<file path="config.mk">
export PLATFORM = asap7
export DESIGN_NAME = mem_arbiter
export DESIGN_NICKNAME = d
export VERILOG_FILES = /design/src/rtl/mem_arbiter_pkg.sv /design/src/rtl/mem_arbiter_slot_timer.sv /design/src/rtl/mem_arbiter.sv
export SDC_FILE = /design/constraint.sdc
export NUM_CORES = 1
export LEC_CHECK = 0
export ABC_CLOCK_PERIOD_IN_PS = 660
export BUFFER_PORTS_ARGS = -buffer_cell BUFx3_ASAP7_75t_R
export CAP_MARGIN = 20
export CORE_ASPECT_RATIO = 2
export CORE_MARGIN = 0.5
export CORE_UTILIZATION = 58
export CORNER = TC
export DETAILED_ROUTE_END_ITERATION = 10
export GPL_ROUTABILITY_DRIVEN = 1
export PLACE_DENSITY_LB_ADDON = 0.05
export SETUP_SLACK_MARGIN = 20.0
export SLEW_MARGIN = 20
export SYNTH_ARGS = -nofsm -noshare
export SYNTH_HDL_FRONTEND = slang
export SYNTH_SLANG_ARGS = --single-unit
</file>
<file path="constraint.sdc">
# times in ps, capacitances in fF
create_clock -name clk_sys_i -period 660 [get_ports clk_sys_i]
set_clock_uncertainty 20 [all_clocks]
set_input_delay 0 -clock clk_sys_i [delete_from_list [all_inputs] [get_ports clk_sys_i]]
set_output_delay 0 -clock clk_sys_i [all_outputs]
set_load 1 [all_outputs]
</file>
<file path="src/rtl/mem_arbiter_pkg.sv">
// Shared types for the SRAM time-slot arbiter: slot identifiers, debug state codes, write-strobe window.
// Pure declarations; no latency and no backpressure.
package mem_arbiter_pkg;

  localparam int CNT_W = 5;

  typedef enum logic {
    SLOT_CPU = 1'b0,
    SLOT_SPI = 1'b1
  } slot_t;

  localparam logic [1:0] ST_IDLE     = 2'd0;
  localparam logic [1:0] ST_CPU      = 2'd1;
  localparam logic [1:0] ST_SPI      = 2'd2;
  localparam logic [1:0] ST_SPI_IDLE = 2'd3;

  // Write strobe excludes the first and last cycle of a slot for address setup and hold.
  function automatic logic in_we_window(input logic [CNT_W-1:0] cnt, input int slot_cycles);
    return (int'(cnt) >= 1) && (int'(cnt) <= slot_cycles - 2);
  endfunction

endpackage

</file>
<file path="src/rtl/mem_arbiter_slot_timer.sv">
// Slot cycle counter with CPU/SPI slot toggle; flags describe the cycle about to start.
// Free running, no backpressure; flags are combinational from the current count.
module slot_timer
  import mem_arbiter_pkg::*;
#(
  parameter int SLOT_CYCLES = 8
) (
  input  logic  clk,
  input  logic  reset,
  output slot_t slot,
  output logic  last,
  output slot_t nxt_slot,
  output logic  nxt_first,
  output logic  nxt_last,
  output logic  nxt_we
);

  localparam logic [CNT_W-1:0] LAST_CNT = CNT_W'(SLOT_CYCLES - 1);

  logic [CNT_W-1:0] cnt;
  logic [CNT_W-1:0] cnt_nxt;

  always_comb begin
    last     = (cnt == LAST_CNT);
    cnt_nxt  = last ? '0 : cnt + 1'b1;
    nxt_slot = slot;
    if (last) begin
      nxt_slot = (slot == SLOT_CPU) ? SLOT_SPI : SLOT_CPU;
    end
    nxt_first = (cnt_nxt == '0);
    nxt_last  = (cnt_nxt == LAST_CNT);
    nxt_we    = in_we_window(cnt_nxt, SLOT_CYCLES);
  end

  always_ff @(posedge clk) begin
    if (reset) begin
      cnt  <= '0;
      slot <= SLOT_CPU;
    end else begin
      cnt  <= cnt_nxt;
      slot <= nxt_slot;
    end
  end

endmodule

</file>
<file path="src/rtl/mem_arbiter.sv">
// Shares the SRAM bus between CPU and SPI bridge in fixed CPU/SPI slots; all outputs registered.
// CPU is never stalled; one bridge transfer per valid assertion, done pulses on the next CPU slot's first cycle.
module mem_arbiter
  import mem_arbiter_pkg::*;
#(
  parameter int SLOT_CYCLES = 8,
  parameter int ADDR_WIDTH  = 17
) (
  input  logic                  clk_sys_i,
  input  logic                  reset_i,
  input  logic [ADDR_WIDTH-1:0] cpu_addr_i,
  input  logic [7:0]            cpu_data_i,
  input  logic                  cpu_rw_ni,
  output logic                  cpu_clk_en_o,
  input  logic [ADDR_WIDTH-1:0] spi_addr_i,
  input  logic [7:0]            spi_data_i,
  input  logic                  spi_rw_ni,
  input  logic                  spi_valid_i,
  output logic                  spi_done_o,
  output logic [7:0]            spi_data_o,
  output logic [ADDR_WIDTH-1:0] ram_addr_o,
  output logic [7:0]            ram_data_o,
  input  logic [7:0]            ram_data_i,
  output logic                  ram_oe_no,
  output logic                  ram_we_no,
  output logic [1:0]            state_o
);

  slot_t slot;
  slot_t nxt_slot;
  logic  last;
  logic  nxt_first;
  logic  nxt_last;
  logic  nxt_we;

  slot_timer #(.SLOT_CYCLES(SLOT_CYCLES)) u_slot_timer (
    .clk       (clk_sys_i),
    .reset     (reset_i),
    .slot      (slot),
    .last      (last),
    .nxt_slot  (nxt_slot),
    .nxt_first (nxt_first),
    .nxt_last  (nxt_last),
    .nxt_we    (nxt_we)
  );

  logic                  grant, grant_nxt;
  logic                  served, served_nxt;
  logic [ADDR_WIDTH-1:0] lat_addr, lat_addr_nxt;
  logic [7:0]            lat_data, lat_data_nxt;
  logic                  lat_rw, lat_rw_nxt;
  logic [ADDR_WIDTH-1:0] addr_nxt;
  logic [7:0]            wdat_nxt;
  logic [7:0]            rdat_nxt;
  logic                  oe_nxt;
  logic                  we_nxt;
  logic                  clk_en_nxt;
  logic                  done_nxt;
  logic [1:0]            state_nxt;

  // Outputs are computed for the cycle about to start, so strobes line up with the slot count.
  always_comb begin
    grant_nxt    = grant;
    lat_addr_nxt = lat_addr;
    lat_data_nxt = lat_data;
    lat_rw_nxt   = lat_rw;
    addr_nxt     = ram_addr_o;
    wdat_nxt     = ram_data_o;
    oe_nxt       = 1'b1;
    we_nxt       = 1'b1;
    clk_en_nxt   = 1'b0;
    state_nxt    = ST_SPI_IDLE;

    done_nxt   = (slot == SLOT_SPI) && last && grant;
    rdat_nxt   = (done_nxt && lat_rw) ? ram_data_i : spi_data_o;
    served_nxt = spi_valid_i && (served || done_nxt);

    if (nxt_slot == SLOT_CPU) begin
      grant_nxt  = 1'b0;
      state_nxt  = ST_CPU;
      addr_nxt   = cpu_addr_i;
      wdat_nxt   = cpu_data_i;
      oe_nxt     = ~cpu_rw_ni;
      we_nxt     = ~(~cpu_rw_ni && nxt_we);
      clk_en_nxt = nxt_last;
    end else begin
      if (nxt_first) begin
        grant_nxt = spi_valid_i && !served;
        if (grant_nxt) begin
          lat_addr_nxt = spi_addr_i;
          lat_data_nxt = spi_data_i;
          lat_rw_nxt   = spi_rw_ni;
        end
      end
      if (grant_nxt) begin
        state_nxt = ST_SPI;
        addr_nxt  = lat_addr_nxt;
        wdat_nxt  = lat_data_nxt;
        oe_nxt    = ~lat_rw_nxt;
        we_nxt    = ~(~lat_rw_nxt && nxt_we);
      end
    end
  end

  always_ff @(posedge clk_sys_i) begin
    if (reset_i) begin
      grant        <= 1'b0;
      served       <= 1'b0;
      lat_addr     <= '0;
      lat_data     <= '0;
      lat_rw       <= 1'b1;
      cpu_clk_en_o <= 1'b0;
      spi_done_o   <= 1'b0;
      spi_data_o   <= '0;
      ram_addr_o   <= '0;
      ram_data_o   <= '0;
      ram_oe_no    <= 1'b1;
      ram_we_no    <= 1'b1;
      state_o      <= ST_IDLE;
    end else begin
      grant        <= grant_nxt;
      served       <= served_nxt;
      lat_addr     <= lat_addr_nxt;
      lat_data     <= lat_data_nxt;
      lat_rw       <= lat_rw_nxt;
      cpu_clk_en_o <= clk_en_nxt;
      spi_done_o   <= done_nxt;
      spi_data_o   <= rdat_nxt;
      ram_addr_o   <= addr_nxt;
      ram_data_o   <= wdat_nxt;
      ram_oe_no    <= oe_nxt;
      ram_we_no    <= we_nxt;
      state_o      <= state_nxt;
    end
  end

endmodule

</file>
== Yosys cells after proc, flatten, opt, wreduce, memory -nomap -nowiden ==
Cells that the tools add are included.

* Bitwise gates (word level): 5
* Eq/ne operators: 3
* Add/subtract/negate cells: 1
* Multiplexer cells: 22
* $lt $le $gt $ge: 2
* Reductions and logical operators: 13

{| class="wikitable"
|+ Operator list
! operator !! count
|-
| 2-to-1 mux 17 bit || 4
|-
| 2-to-1 mux 8 bit || 4
|-
| 2-to-1 mux 1 bit || 13
|-
| == test 5 x 3 -> 1 bit (second input constant) || 2
|-
| logical AND 1 bit || 8
|-
| adder 5 x 1 -> 5 bit (second input constant) || 1
|-
| >= comparator 5 x 1 -> 1 bit (second input constant) || 1
|-
| <= comparator 5 x 3 -> 1 bit (second input constant) || 1
|-
| zero test 5 bit || 1
|-
| 2-to-1 mux 5 bit || 1
|-
| inverter 1 bit || 5
|-
| OR reduction 2 bit || 2
|-
| inequality test 2 x 1 -> 1 bit (second input constant) || 1
|-
| zero test 1 bit || 1
|-
| logical OR 1 bit || 1
|}

* Output and inout bits: 39
* Input port bits: 63
* Register bits: 73

== Logic depth before layout (Yosys ltp) ==
Gate-level depths: netlist of the first run.

* Word-level depth: 10
* Depth in mapped cells: 7
* Gate-level depth less buffers: 5

== Hierarchy ==
A second synthesis of the first run with hierarchy kept.

* Cell total of the unflattened synthesis: 385
* Area, all modules: 49.805 µm²

{| class="wikitable"
|+ By module, submodules not included
! module !! times used !! cells an instance !! sequential area each (µm²) !! area an instance (µm²)
|-
| mem_arbiter || 1 || 351 || 19.537 || 45.169
|-
| slot_timer || 1 || 34 || 1.750 || 4.636
|}

== Least setup slack after synthesis of the first run ==
Ideal clock, no wire load.

* Kind: reg-to-reg
* Start: reg u_slot_timer.cnt[2]
* End: reg ram_addr_o[2]
* Stages on the path, launching flop included: 8
* Setup time: 20.1 ps
* Arrival: 251.0 ps
* Path slack: 368.9 ps
* Required time: 619.9 ps
* Path buffers: 3
* Clock period less this slack: 291.1 ps
* Cell sequence: DFFHQNx1 -> BUFx6f -> OR3x2 -> BUFx12f -> OAI21x1 -> AND4x2 -> BUFx3 -> AO222x2

* Cells in the longest elaborated chain, start to end: 6

{| class="wikitable"
|+ RTL lines
! what !! line !! source
|-
| start, declared || mem_arbiter_slot_timer.sv:20 || <nowiki>logic [CNT_W-1:0] cnt;</nowiki>
|-
| start signal, assigned || mem_arbiter_slot_timer.sv:40 || <nowiki>cnt <= cnt_nxt;</nowiki>
|-
| adder 5 x 1 -> 5 bit or == test 5 x 3 -> 1 bit (tied branches) || mem_arbiter_slot_timer.sv:25, mem_arbiter_slot_timer.sv:24 ||
|-
| 2-to-1 mux 5 bit || mem_arbiter_slot_timer.sv:25 || <nowiki>cnt_nxt = last ? '0 : cnt + 1'b1;</nowiki>
|-
| zero test 5 bit || mem_arbiter_slot_timer.sv:30 || <nowiki>nxt_first = (cnt_nxt == '0);</nowiki>
|-
| 2-to-1 mux 1 bit or 2-to-1 mux 17 bit (tied branches) || mem_arbiter.sv:87 || <nowiki>if (nxt_first) begin</nowiki>
|-
| 2-to-1 mux 1 bit or 2-to-1 mux 17 bit (tied branches) || mem_arbiter.sv:78, mem_arbiter.sv:95 ||
|-
| inequality test 2 x 1 -> 1 bit (no source line) or 2-to-1 mux 17 bit (tied branches) || n/a ||
|-
| end signal, assigned || mem_arbiter.sv:129 || <nowiki>ram_addr_o <= addr_nxt;</nowiki>
|-
| end, declared || mem_arbiter.sv:21 || <nowiki>output logic [ADDR_WIDTH-1:0] ram_addr_o,</nowiki>
|}

Parallel ways exist; a longest one is shown, timed or not. The select of a mux whose other input is x is not followed.
A chain may end at the register's enable or synchronous reset.

== Final worst setup path of the first run ==
* Start: reg served
* End: reg ram_addr_o[7]

* Cells in the longest elaborated chain, start to end: 6

{| class="wikitable"
|+ RTL lines
! what !! line !! source
|-
| start, declared || mem_arbiter.sv:48 || <nowiki>logic served, served_nxt;</nowiki>
|-
| start signal, assigned || mem_arbiter.sv:122 || <nowiki>served <= served_nxt;</nowiki>
|-
| zero test 1 bit (*) || mem_arbiter.sv:88 || <nowiki>grant_nxt = spi_valid_i && !served;</nowiki>
|-
| logical AND 1 bit (*) || mem_arbiter.sv:88 ||
|-
| 2-to-1 mux 17 bit || mem_arbiter.sv:89 || <nowiki>if (grant_nxt) begin</nowiki>
|-
| 2-to-1 mux 17 bit || mem_arbiter.sv:87 ||
|-
| 2-to-1 mux 17 bit || mem_arbiter.sv:95 || <nowiki>if (grant_nxt) begin</nowiki>
|-
| 2-to-1 mux 17 bit || mem_arbiter.sv:78 || <nowiki>if (nxt_slot == SLOT_CPU) begin</nowiki>
|}

Mark *: on every way between the ends. The rest lies on a longest branch, timed or not. The select of a mux whose other input is x is not followed.

==> results of run 1 <==
-- cell families (layout without fill, tap and decap cells) --
group / count (synthesis) / count (layout)
AO/OA/AOI/OAI: 102 / 102
XOR/XNOR: 2 / 2
AND/OR/NAND/NOR: 84 / 84
buffers and inverters: 110 / 394
flip-flops: 73 / 73
-- layout by cell type, fill, tap and decap left out, types with 2 or more instances in the layout --
| cell type | instances |
|---|---|
| NAND2x1 | 14 |
| BUFx4 | 9 |
| INVx1 | 76 |
| AO21x1 | 5 |
| BUFx24 | 2 |
| AND5x1 | 4 |
| OA31x2 | 2 |
| OR4x1 | 27 |
| AO222x2 | 22 |
| AO32x1 | 22 |
| NOR2x1 | 9 |
| AND4x1 | 4 |
| INVx3 | 2 |
| OR2x2 | 2 |
| AND2x2 | 6 |
| OR3x1 | 11 |
| OAI21x1 | 5 |
| XOR2x2 | 2 |
| BUFx2 | 201 |
| BUFx3 | 101 |
| AND3x1 | 3 |
| DFFHQNx1 | 73 |
| OA211x2 | 10 |
| BUFx10 | 2 |
| OA21x2 | 28 |
| AOI221x1 | 3 |
-- stage by stage --
step	util	hold WS, ps	total power, uW
floorplan	-	-18.1	154
global placement	0.692	-0.631	167
detailed placement	0.692	-0.750	167
CTS	0.818	-56.3	291
global route	0.896	-0.678	307
finish	0.896	2.19	302
-- where the power goes --
part / switching [uW] / internal, uW
Clock: 50.6 / 69.5
Sequential: 2.18 / 133
Combinational: 17.3 / 30.1
-- critical path, delay by kind of cell, from the launching register on --
family | cells | cell delay, ps
AOI/OAI and AO/OA | 2 | 145
and+or+nand+nor | 2 | 211
DFF | 1 | 61
buffers and inverters | 1 | 21
-- state kept, by name, indices dropped and copies added (netlist names), 2 cells and up --
name,count
lat_data,8
ram_addr_o,17
ram_data_o,8
spi_data_o,8
u_slot_timer.cnt,5
state_o,2
lat_addr,17
-- per-layer routing --
metal,vias up,track usage
M1,1892,-
M2,2567,0.266
M3,472,0.294
M5,0,0.0514
M4,77,0.0395
M7,-,0
M6,0,0
-- how the worst min path moves through the flow --
stage                         startpoint             to  slack [ps]  depth (start not counted)
after CTS                  ram_data_i[3]  spi_data_o[3]         -56                          2
after global routing      spi_addr_i[11]   lat_addr[11]        -0.7                          5
final                     spi_addr_i[11]   lat_addr[11]           2                          5
after detailed placement     spi_valid_i         served        -0.8                          2
after global placement       spi_valid_i         served        -0.6                          2
after floorplan              spi_valid_i         served         -18                          1
-- area by class of cell --
| class | count | area share |
|---|---|---|
| well taps | 96 | 0.0372 |
| flip-flops and latches | 73 | 0.283 |
| clock inverters | 3 | 0.00349 |
| clock buffers | 13 | 0.0293 |
| multi-input cells | 188 | 0.291 |
| repair buffers | 302 | 0.312 |
| inverters | 76 | 0.0442 |
==> impl_results.md, run 1 <==
- Synth top cells by count: INVx1, DFFHQNx1, OA21x2
- Total GRT Usage: 0.134
- Post-synthesis sequential area ratio: 0.426
- Crit path capture type: register
- Routed via count: 5008
- Slew HR: 0.324
- Vias in the first global route: 4213
- Cell taking the most area after synthesis: DFFHQNx1
- Drt initial violations: 161
- Placed inst area: 58.1 um^2
- WL M2: 416 um
- Crit start category: register
- Leakage: 0.0715 uW
- Final cell count without fillers: 751
- # diodes: 0
- FILL cells: 274
- Total grt overflow: 0
- Total clock buffers created by CTS: 9
- Crit path time final: 471 ps
- Fraction of layout cells with a size suffix above 1: 0.605
- Final worst path period share: 0.714
- Post-DP HPWL: 682 um
- Max Cap Viol: 0
- Placed cell count: 534
- Pre-CTS setup slack: 226 ps
- Async set or reset register ratio after synthesis: 0
- Synthesized netlist cell count: 371
- Crit path kind: reg -> reg
- Reg2reg setup slack: 189 ps
- Site row count: 48
- Most frequent cell after synthesis: INVx1
- IO Port Bufs: 101
- Final Hold Fails: 0
- Slew Viols, Final: 0
- Vias/cell: 6.67
- Reg2reg end: ram_addr_o[7]
- Final Setup Violations: 0
- Multi-input combinational cell area: 21.9 um^2
- CP endpoint: ram_addr_o[7]
- Synthesized area: 50.0 um^2
- Seq. cell area: 21.3 um^2
- GP Congestion: 0.526
- Post-synthesis adder-cell area fraction: 0
- Slowest-stage cell, CP: NOR3x2
- Die Area: 107 um^2
- VDD IR max: 1.64 mV
- Pin count of the biggest net entering global routing: 46
- Hold Buf Count CTS: 111
- CTS Root Cell: BUFx4
- Worst Path Max Fanout: 31
- Cell Pwr Density: 4020 mW/mm^2
- Remaining DRCs: 0
- Status: complete, no violations
- M3 WL post-DR: 788 um
- XOR/XNOR share of the synthesized area: 0.00641
- Origin of the critical flop-to-flop path: served
- Die height: 14.1 um
- Setup Fix Bufs, Post-CTS: 0
- Synth Area per Inst: 0.135 um^2
- CTS tree: done
- Top sig layer: M5
- WL final: 1420 um
- CP Cell Sequence: NAND2x1 > NOR3x2 > OA211x2 > AO222x2 > BUFx2
- Arrival @ worst endpoint: 512 ps
- Max incr delay on CP: 111 ps
- 1st-pass router iterations: 4
- YS warnings: 1
- Final Cell Area: 75.3 um^2
- FF-to-FF path depth: 5
- Largest family of logic cells by synthesized area: compound AO/OA/AOI/OAI gates
- Clock latency on the worst-skew pair: 64 ps
- Area Overhead vs Synth: 50.5%
- Synthesized flop and latch total: 73
- DR WL M4: 158 um
- Simple logic cell fraction of the synthesized area: 0.164
- Avg WL per Cell: 1.90 um
- Final net count: 713
- # resized after CTS: 0
- Final worst slack: 189 ps
- Compound-Gate Fraction of Synth Area: 0.268
- Setup crit start: served
- Io pins: 102
- Clock Pin Slew Worst Setup and Hold Paths: 24 ps
- Post-synth top area share: 0.426
- Die width: 7.57 um
- Synth unique cells: 34
- Type of the most critical hold path: in -> reg
- H-tree depth: 3
- Maximum clock insertion buffer count: 2
- Syn_nets: 434
- Fin Setup TNS: 0 ps
- Achievable frequency: 2.12 GHz
- Least-Margin Pin Slew: 216 ps
- Initial Util: 0.595
- Required @ worst endpoint: 700 ps
- CTS Sinks: 73
- Synth Flop Type: DFFHQNx1
- Core footprint: 84.0 um^2
- RSZ-0062 raised after global routing: no
- Antenna Nets Post-Route: 0
- First-pass GRT wire length: 1820 um
- Area contributors post-synth: DFFHQNx1, AO222x2, INVx1, OA21x2, OR4x1
(Power assumes the default switching activity.)
==> run 2, diff against run 1 <==
--- a/config.mk
+++ b/config.mk
@@ -5,12 +5,12 @@
 export SDC_FILE = /design/constraint.sdc
 export NUM_CORES = 1
 export LEC_CHECK = 0
-export ABC_CLOCK_PERIOD_IN_PS = 660
+export ABC_CLOCK_PERIOD_IN_PS = 455
 export BUFFER_PORTS_ARGS = -buffer_cell BUFx3_ASAP7_75t_R
 export CAP_MARGIN = 20
 export CORE_ASPECT_RATIO = 2
 export CORE_MARGIN = 0.5
-export CORE_UTILIZATION = 58
+export CORE_UTILIZATION = 54
 export CORNER = TC
 export DETAILED_ROUTE_END_ITERATION = 10
 export GPL_ROUTABILITY_DRIVEN = 1
==> constraint.sdc (replaced) <==
# times in ps, capacitances in fF
create_clock -name clk_sys_i -period 455 [get_ports clk_sys_i]
set_clock_uncertainty 20 [all_clocks]
set_input_delay 0 -clock clk_sys_i [delete_from_list [all_inputs] [get_ports clk_sys_i]]
set_output_delay 0 -clock clk_sys_i [all_outputs]
set_load 1 [all_outputs]
==> run 2 against run 1 <==
Net effect: clock power is 57% higher; first-iteration DRC count is 40% lower; sequential share of layout area is 0.093 points lower; highest routed layer unchanged.
==> impl_results.md, run 2 (synthesis results as in run 1) <==
- Status: complete, no violations
- CTS Root Cell: BUFx4
- Final Setup Violations: 0
- IO Port Bufs: 101
- FF-to-FF path depth: 5
- Slowest-stage cell, CP: DFFHQNx1
- Final worst path period share: 0.834
- Crit path capture type: register
- FILL cells: 393
- Final Core Density: 0.829
- Type of the most critical hold path: in -> reg
- Initial Util: 0.549
- Drt initial violations: 96
- Die width: 7.80 um
- CP Cell Sequence: OR3x2 > OA21x2 > OA211x2 > AO222x2 > BUFx2
- Max incr delay on CP: 83 ps
- Die height: 14.6 um
- Total clock buffers created by CTS: 9
- Crit path kind: reg -> reg
- H-tree depth: 3
- Crit start category: register
- Remaining DRCs: 0
- Total GRT Usage: 0.123
- Pin count of the biggest net entering global routing: 46
- Max Cap Viol: 0
- Overall power: 450 uW
- Placed inst area: 58.7 um^2
- Most common cell after layout, fill and taps aside: BUFx2
- Final net count: 710
- GP Congestion: 0.567
- Final Hold Fails: 0
- Cell Pwr Density: 5970 mW/mm^2
- VDD IR max: 2.37 mV
- Clock Pin Slew Worst Setup and Hold Paths: 25 ps
- Final Cell Area: 75.5 um^2
- Area Overhead vs Synth: 51.0%
- Biggest regs: lat_addr: 17 flops, ram_addr_o: 17 flops
- Total grt overflow: 0
- First-pass GRT wire length: 1780 um
- CTS Sinks: 73
- Levels on crit path: 5
- Fraction of layout cells with a size suffix above 1: 0.603
- Achievable frequency: 2.63 GHz
- Vias in the first global route: 4257
- Required @ worst endpoint: 495 ps
- Fin Setup TNS: 0 ps
- RSZ-0062 raised after global routing: no
- Worst Path Max Fanout: 23
- Setup Fix Bufs, Post-CTS: 0
- Io pins: 102
- Avg WL per Cell: 1.68 um
- Die Area: 114 um^2
- Clock latency on the worst-skew pair: 63 ps
- Crit path time final: 380 ps
- Antenna Nets Post-Route: 0
- Core footprint: 91.1 um^2
- Top delay family on crit path: compound AO/OA/AOI/OAI gates
- CTS tree: done
- Slew HR: 0.535
- Site row count: 50
- Hold path cells: 5
- Commonest cells after routing, fill and taps aside: BUFx2, BUFx3, INVx1
- Vias/cell: 6.54
- # resized after CTS: 0
- Arrival @ worst endpoint: 419 ps
- Crit path buf inv count: 1
- WL final: 1260 um
- Post-DP HPWL: 724 um
- Routed via count: 4916
- Least-Margin Pin Slew: 149 ps
- Slew Viols, Final: 0
- # diodes: 0
- Hold Buf Count CTS: 114
- 1st-pass router iterations: 4
- Leakage: 0.0723 uW
- Maximum clock insertion buffer count: 2
==> run 2: worst paths after layout <==
kind	start	endpoint	slack, ps
setup / recovery	u_slot_timer.cnt[2]	ram_addr_o[5]	75
hold reg to reg	lat_data[2]	lat_data[2]	43
setup reg to reg	u_slot_timer.cnt[2]	ram_addr_o[5]	75
hold / removal	spi_addr_i[7]	lat_addr[7]	0.8
==> run 2: worst register-to-register path, stage delays in order (launching register included) <==
cell,delay [ps]
DFFHQNx1,83
OR3x2,79
OA21x2,46
OA211x2,63
AO222x2,65
BUFx2,21
==> run 2: area by class of cell <==
cell class	count	area, um^2	share of cell area
Tap cell	100	2.92	0.0386
Inverter	76	3.32	0.0440
Clock inverter	2	0.190	0.00251
Multi-Input combinational cell	188	21.9	0.290
Timing Repair Buffer	299	23.3	0.309
Clock buffer	14	2.55	0.0338
Sequential cell	73	21.3	0.282
==> run 2: metal layers <==
metal	vias to the layer above	GRT usage	wire [um]
M3	345	0.273	700
M4	67	0.0355	110
M2	2618	0.239	406
M7	-	0	0
M1	1886	-	-
M6	0	0	0
M5	0	0.0449	43
==> run 2: stage by stage <==
stage,cells,hold WS (ps),worst slack (ps)
after CTS,673,-52.6,83.5
after floorplan,371,-18.1,164
after detailed placement,543,-0.203,106
after global routing,752,-0.0982,71.1
after global placement,543,-0.922,111
final,752,0.789,75.4
==> run 2: report_power, final <==
part	leakage [uW]	switching, uW	internal [uW]
Sequential	0.0162	2.96	193
Clock	0.00390	71.1	116
Combinational	0.0521	24.1	43.1
==> run 3, diff against run 2 <==
--- a/config.mk
+++ b/config.mk
@@ -5,12 +5,13 @@
 export SDC_FILE = /design/constraint.sdc
 export NUM_CORES = 1
 export LEC_CHECK = 0
-export ABC_CLOCK_PERIOD_IN_PS = 455
+export ABC_AREA = 1
+export ABC_CLOCK_PERIOD_IN_PS = 390
 export BUFFER_PORTS_ARGS = -buffer_cell BUFx3_ASAP7_75t_R
 export CAP_MARGIN = 20
 export CORE_ASPECT_RATIO = 2
 export CORE_MARGIN = 0.5
-export CORE_UTILIZATION = 54
+export CORE_UTILIZATION = 55
 export CORNER = TC
 export DETAILED_ROUTE_END_ITERATION = 10
 export GPL_ROUTABILITY_DRIVEN = 1
==> constraint.sdc (replaced) <==
# times in ps, capacitances in fF
create_clock -name clk_sys_i -period 390 [get_ports clk_sys_i]
set_clock_uncertainty 20 [all_clocks]
set_input_delay 0 -clock clk_sys_i [delete_from_list [all_inputs] [get_ports clk_sys_i]]
set_output_delay 0 -clock clk_sys_i [all_outputs]
set_load 1 [all_outputs]
==> run 3 against run 2 <==
Net effect: sequential power is 17% higher; sequential cell count unchanged; via count increased by 4.4%; global-route usage decreased by 0.099 points; setup slack lost 44 ps; combinational power up 39%; power up 6.9%; die area increased by 10%; wire length up 10%; worst hold slack got worse by 0.35 ps.
==> impl_results.md, run 3 <==
- Total grt overflow: 0
- FF-to-FF path depth: 10
- Die width: 8.18 um
- Area Overhead vs Synth: 51.4%
- Placed cell count: 649
- # diodes: 0
- Synthesized netlist cell count: 456
- Drt initial violations: 54
- Most frequent cell after synthesis: DFFHQNx1
- Total clock buffers created by CTS: 9
- Antenna Nets Post-Route: 0
- Remaining DRCs: 0
- Core footprint: 102 um^2
- First-pass GRT wire length: 1950 um
- CP Cell Sequence: NOR2x2 > NAND2x2 > OAI21x1 > AOI21x1 > NAND2x2 > BUFx6f > OA21x2 > NAND2x2 > BUFx2 > OAI21x1
- Top sig layer: M5
- Worst path most repeated cell: NAND2x2
- Slew HR: 0.560
- Post-DP HPWL: 738 um
- Async set or reset register ratio after synthesis: 0
- CTS Sinks: 73
- Hold EP: ram_addr_o[5]
- Slew Viols, Final: 0
- Worst hold start: cpu_addr_i[5]
- Arrival @ worst endpoint: 388 ps
- Achievable frequency: 2.79 GHz
- YS warnings: 1
- Fin Setup TNS: 0 ps
- Die Area: 126 um^2
- Final Cell Area: 85.9 um^2
- Worst Path Max Fanout: 21
- Io pins: 102
- Levels on crit path: 10
- Most common cell after layout, fill and taps aside: BUFx2
- Maximum clock insertion buffer count: 2
- CTS tree: done
- WL M2: 452 um
- Clock Pin Slew Worst Setup and Hold Paths: 26 ps
- Syn_nets: 519
- Reg2reg setup slack: 32 ps
- Post-synthesis sequential area ratio: 0.375
- Final Hold Fails: 0
- Final Setup Violations: 0
- 1st-pass router iterations: 3
- Synth top cells by count: DFFHQNx1, INVx1, NAND2x1
- Synth Area per Inst: 0.125 um^2
- Area contributors post-synth: DFFHQNx1, OAI21x1, NAND2x1, NOR2x1, AOI21x1
- RSZ-0062 raised after global routing: no
- Biggest regs: lat_addr: 17 flops, ram_addr_o: 17 flops
- Synth Flop Type: DFFHQNx1
- Crit start category: register
- Placed inst area: 67.5 um^2
- Cell taking the most area after synthesis: DFFHQNx1
- DR WL M4: 101 um
- Initial Util: 0.557
- Final Hold Slack: 0.441 ps
- Synthesized area: 56.8 um^2
- GP Congestion: 0.534
- Origin of the critical flop-to-flop path: u_slot_timer.cnt[0]
- Reg2reg end: ram_data_o[4]
- Final worst slack: 31.9 ps
- Final net count: 838
- Synth unique cells: 24
- Pre-CTS setup slack: 18.4 ps
- Clock latency on the worst-skew pair: 62 ps
- Hold path cells: 7
- Max Cap Viol: 0
- IO Port Bufs: 101
- CTS Root Cell: BUFx4
- Synthesized flop and latch total: 73
- Commonest cells after routing, fill and taps aside: BUFx2, BUFx3, DFFHQNx1
- Slowest-stage cell, CP: DFFHQNx2
- WL final: 1390 um
- Routed via count: 5133
- Final worst path period share: 0.918
- FILL cells: 426
- Least-Margin Pin Slew: 141 ps
- Post-synth top area share: 0.375
- Crit path time final: 358 ps
- Status: complete, no violations
- Avg WL per Cell: 1.57 um
- Fraction of layout cells with a size suffix above 1: 0.525
- Cell Pwr Density: 5600 mW/mm^2
- Die height: 15.4 um
- Final cell count without fillers: 885
- Site row count: 53
- M3 WL post-DR: 786 um
- Max incr delay on CP: 80 ps
- Leakage: 0.0823 uW
- Total GRT Usage: 0.122
- Crit path capture type: register
- Crit path kind: reg -> reg
- Top delay family on crit path: compound AO/OA/AOI/OAI gates
- Crit path buf inv count: 2
- Vias/cell: 5.80
- Type of the most critical hold path: in -> reg
- Required @ worst endpoint: 419 ps
- Pin count of the biggest net entering global routing: 29
- VDD IR max: 2.91 mV
- Setup crit start: u_slot_timer.cnt[0]
- Vias in the first global route: 4619
- H-tree depth: 3
-- run 3: worst reg2reg max path: stages (launching register included) --
cell and delay (ps):
DFFHQNx2 80, NOR2x2 23, NAND2x2 21, OAI21x1 22, AOI21x1 22, NAND2x2 36, BUFx6f 40, OA21x2 38
NAND2x2 9, BUFx2 23, OAI21x1 13
-- run 3: metal layers --
metal / global-route usage / up-vias
M1: - / 2078
M4: 0.0297 / 77
M6: 0 / 0
M5: 0.0433 / 0
M2: 0.238 / 2697
M3: 0.277 / 281
M7: 0 / -
-- run 3: timing repair --
| item | CTS | global route |
|---|---|---|
| hold endpoints to repair | 72 | 65 |
| hold buffers | 135 | 80 |
| resized for setup | 0 | 8 |
| endpoints found under the setup margin | 0 | 27 |
| setup buffers | 0 | 4 |
-- run 3: how the worst max path moves through the flow --
stage,to,slack (ps)
6_report,ram_data_o[4],32
5_1_grt,ram_addr_o[6],22
4_1_cts,ram_addr_o[7],21
3_5_place_dp,ram_addr_o[7],18
3_3_place_gp,ram_addr_o[4],29
2_1_floorplan,ram_addr_o[3],59
-- run 3: cell type report --
cell class                      count  area [um^2]  area share
Clock buffer                       11         1.47      0.0171
Clock inverter                      4        0.292     0.00339
Inverter                           68         3.06      0.0356
Multi-Input combinational cell    292         30.6       0.356
Sequential cell                    73         21.3       0.248
Tap cell                          106         3.09      0.0360
Timing Repair Buffer              331         26.1       0.304
-- run 3: kinds of logic (layout without fill, tap and decap cells) --
family,count (synthesis),after routing,synth area share
and+or+nand+nor,172,174,0.298
AOI/OAI and AO/OA,117,117,0.229
buffers and inverters,93,414,0.0955
DFF,73,73,0.375
xor gates and xnor gates,1,1,0.00282
-- run 3: power by group --
part	leakage, uW	switching (uW)	total (uW)	internal (uW)
registers	0.0163	4.86	230	225
logic	0.0638	37.7	93.6	55.9
clock network	0.00223	82.1	158	75.8
-- run 3: through the flow --
stage                     total power, uW  utilization
after floorplan                       271            -
after global placement                297        0.661
after detailed placement              297        0.661
after CTS                             466        0.775
after global routing                  490        0.843
final                                 481        0.843
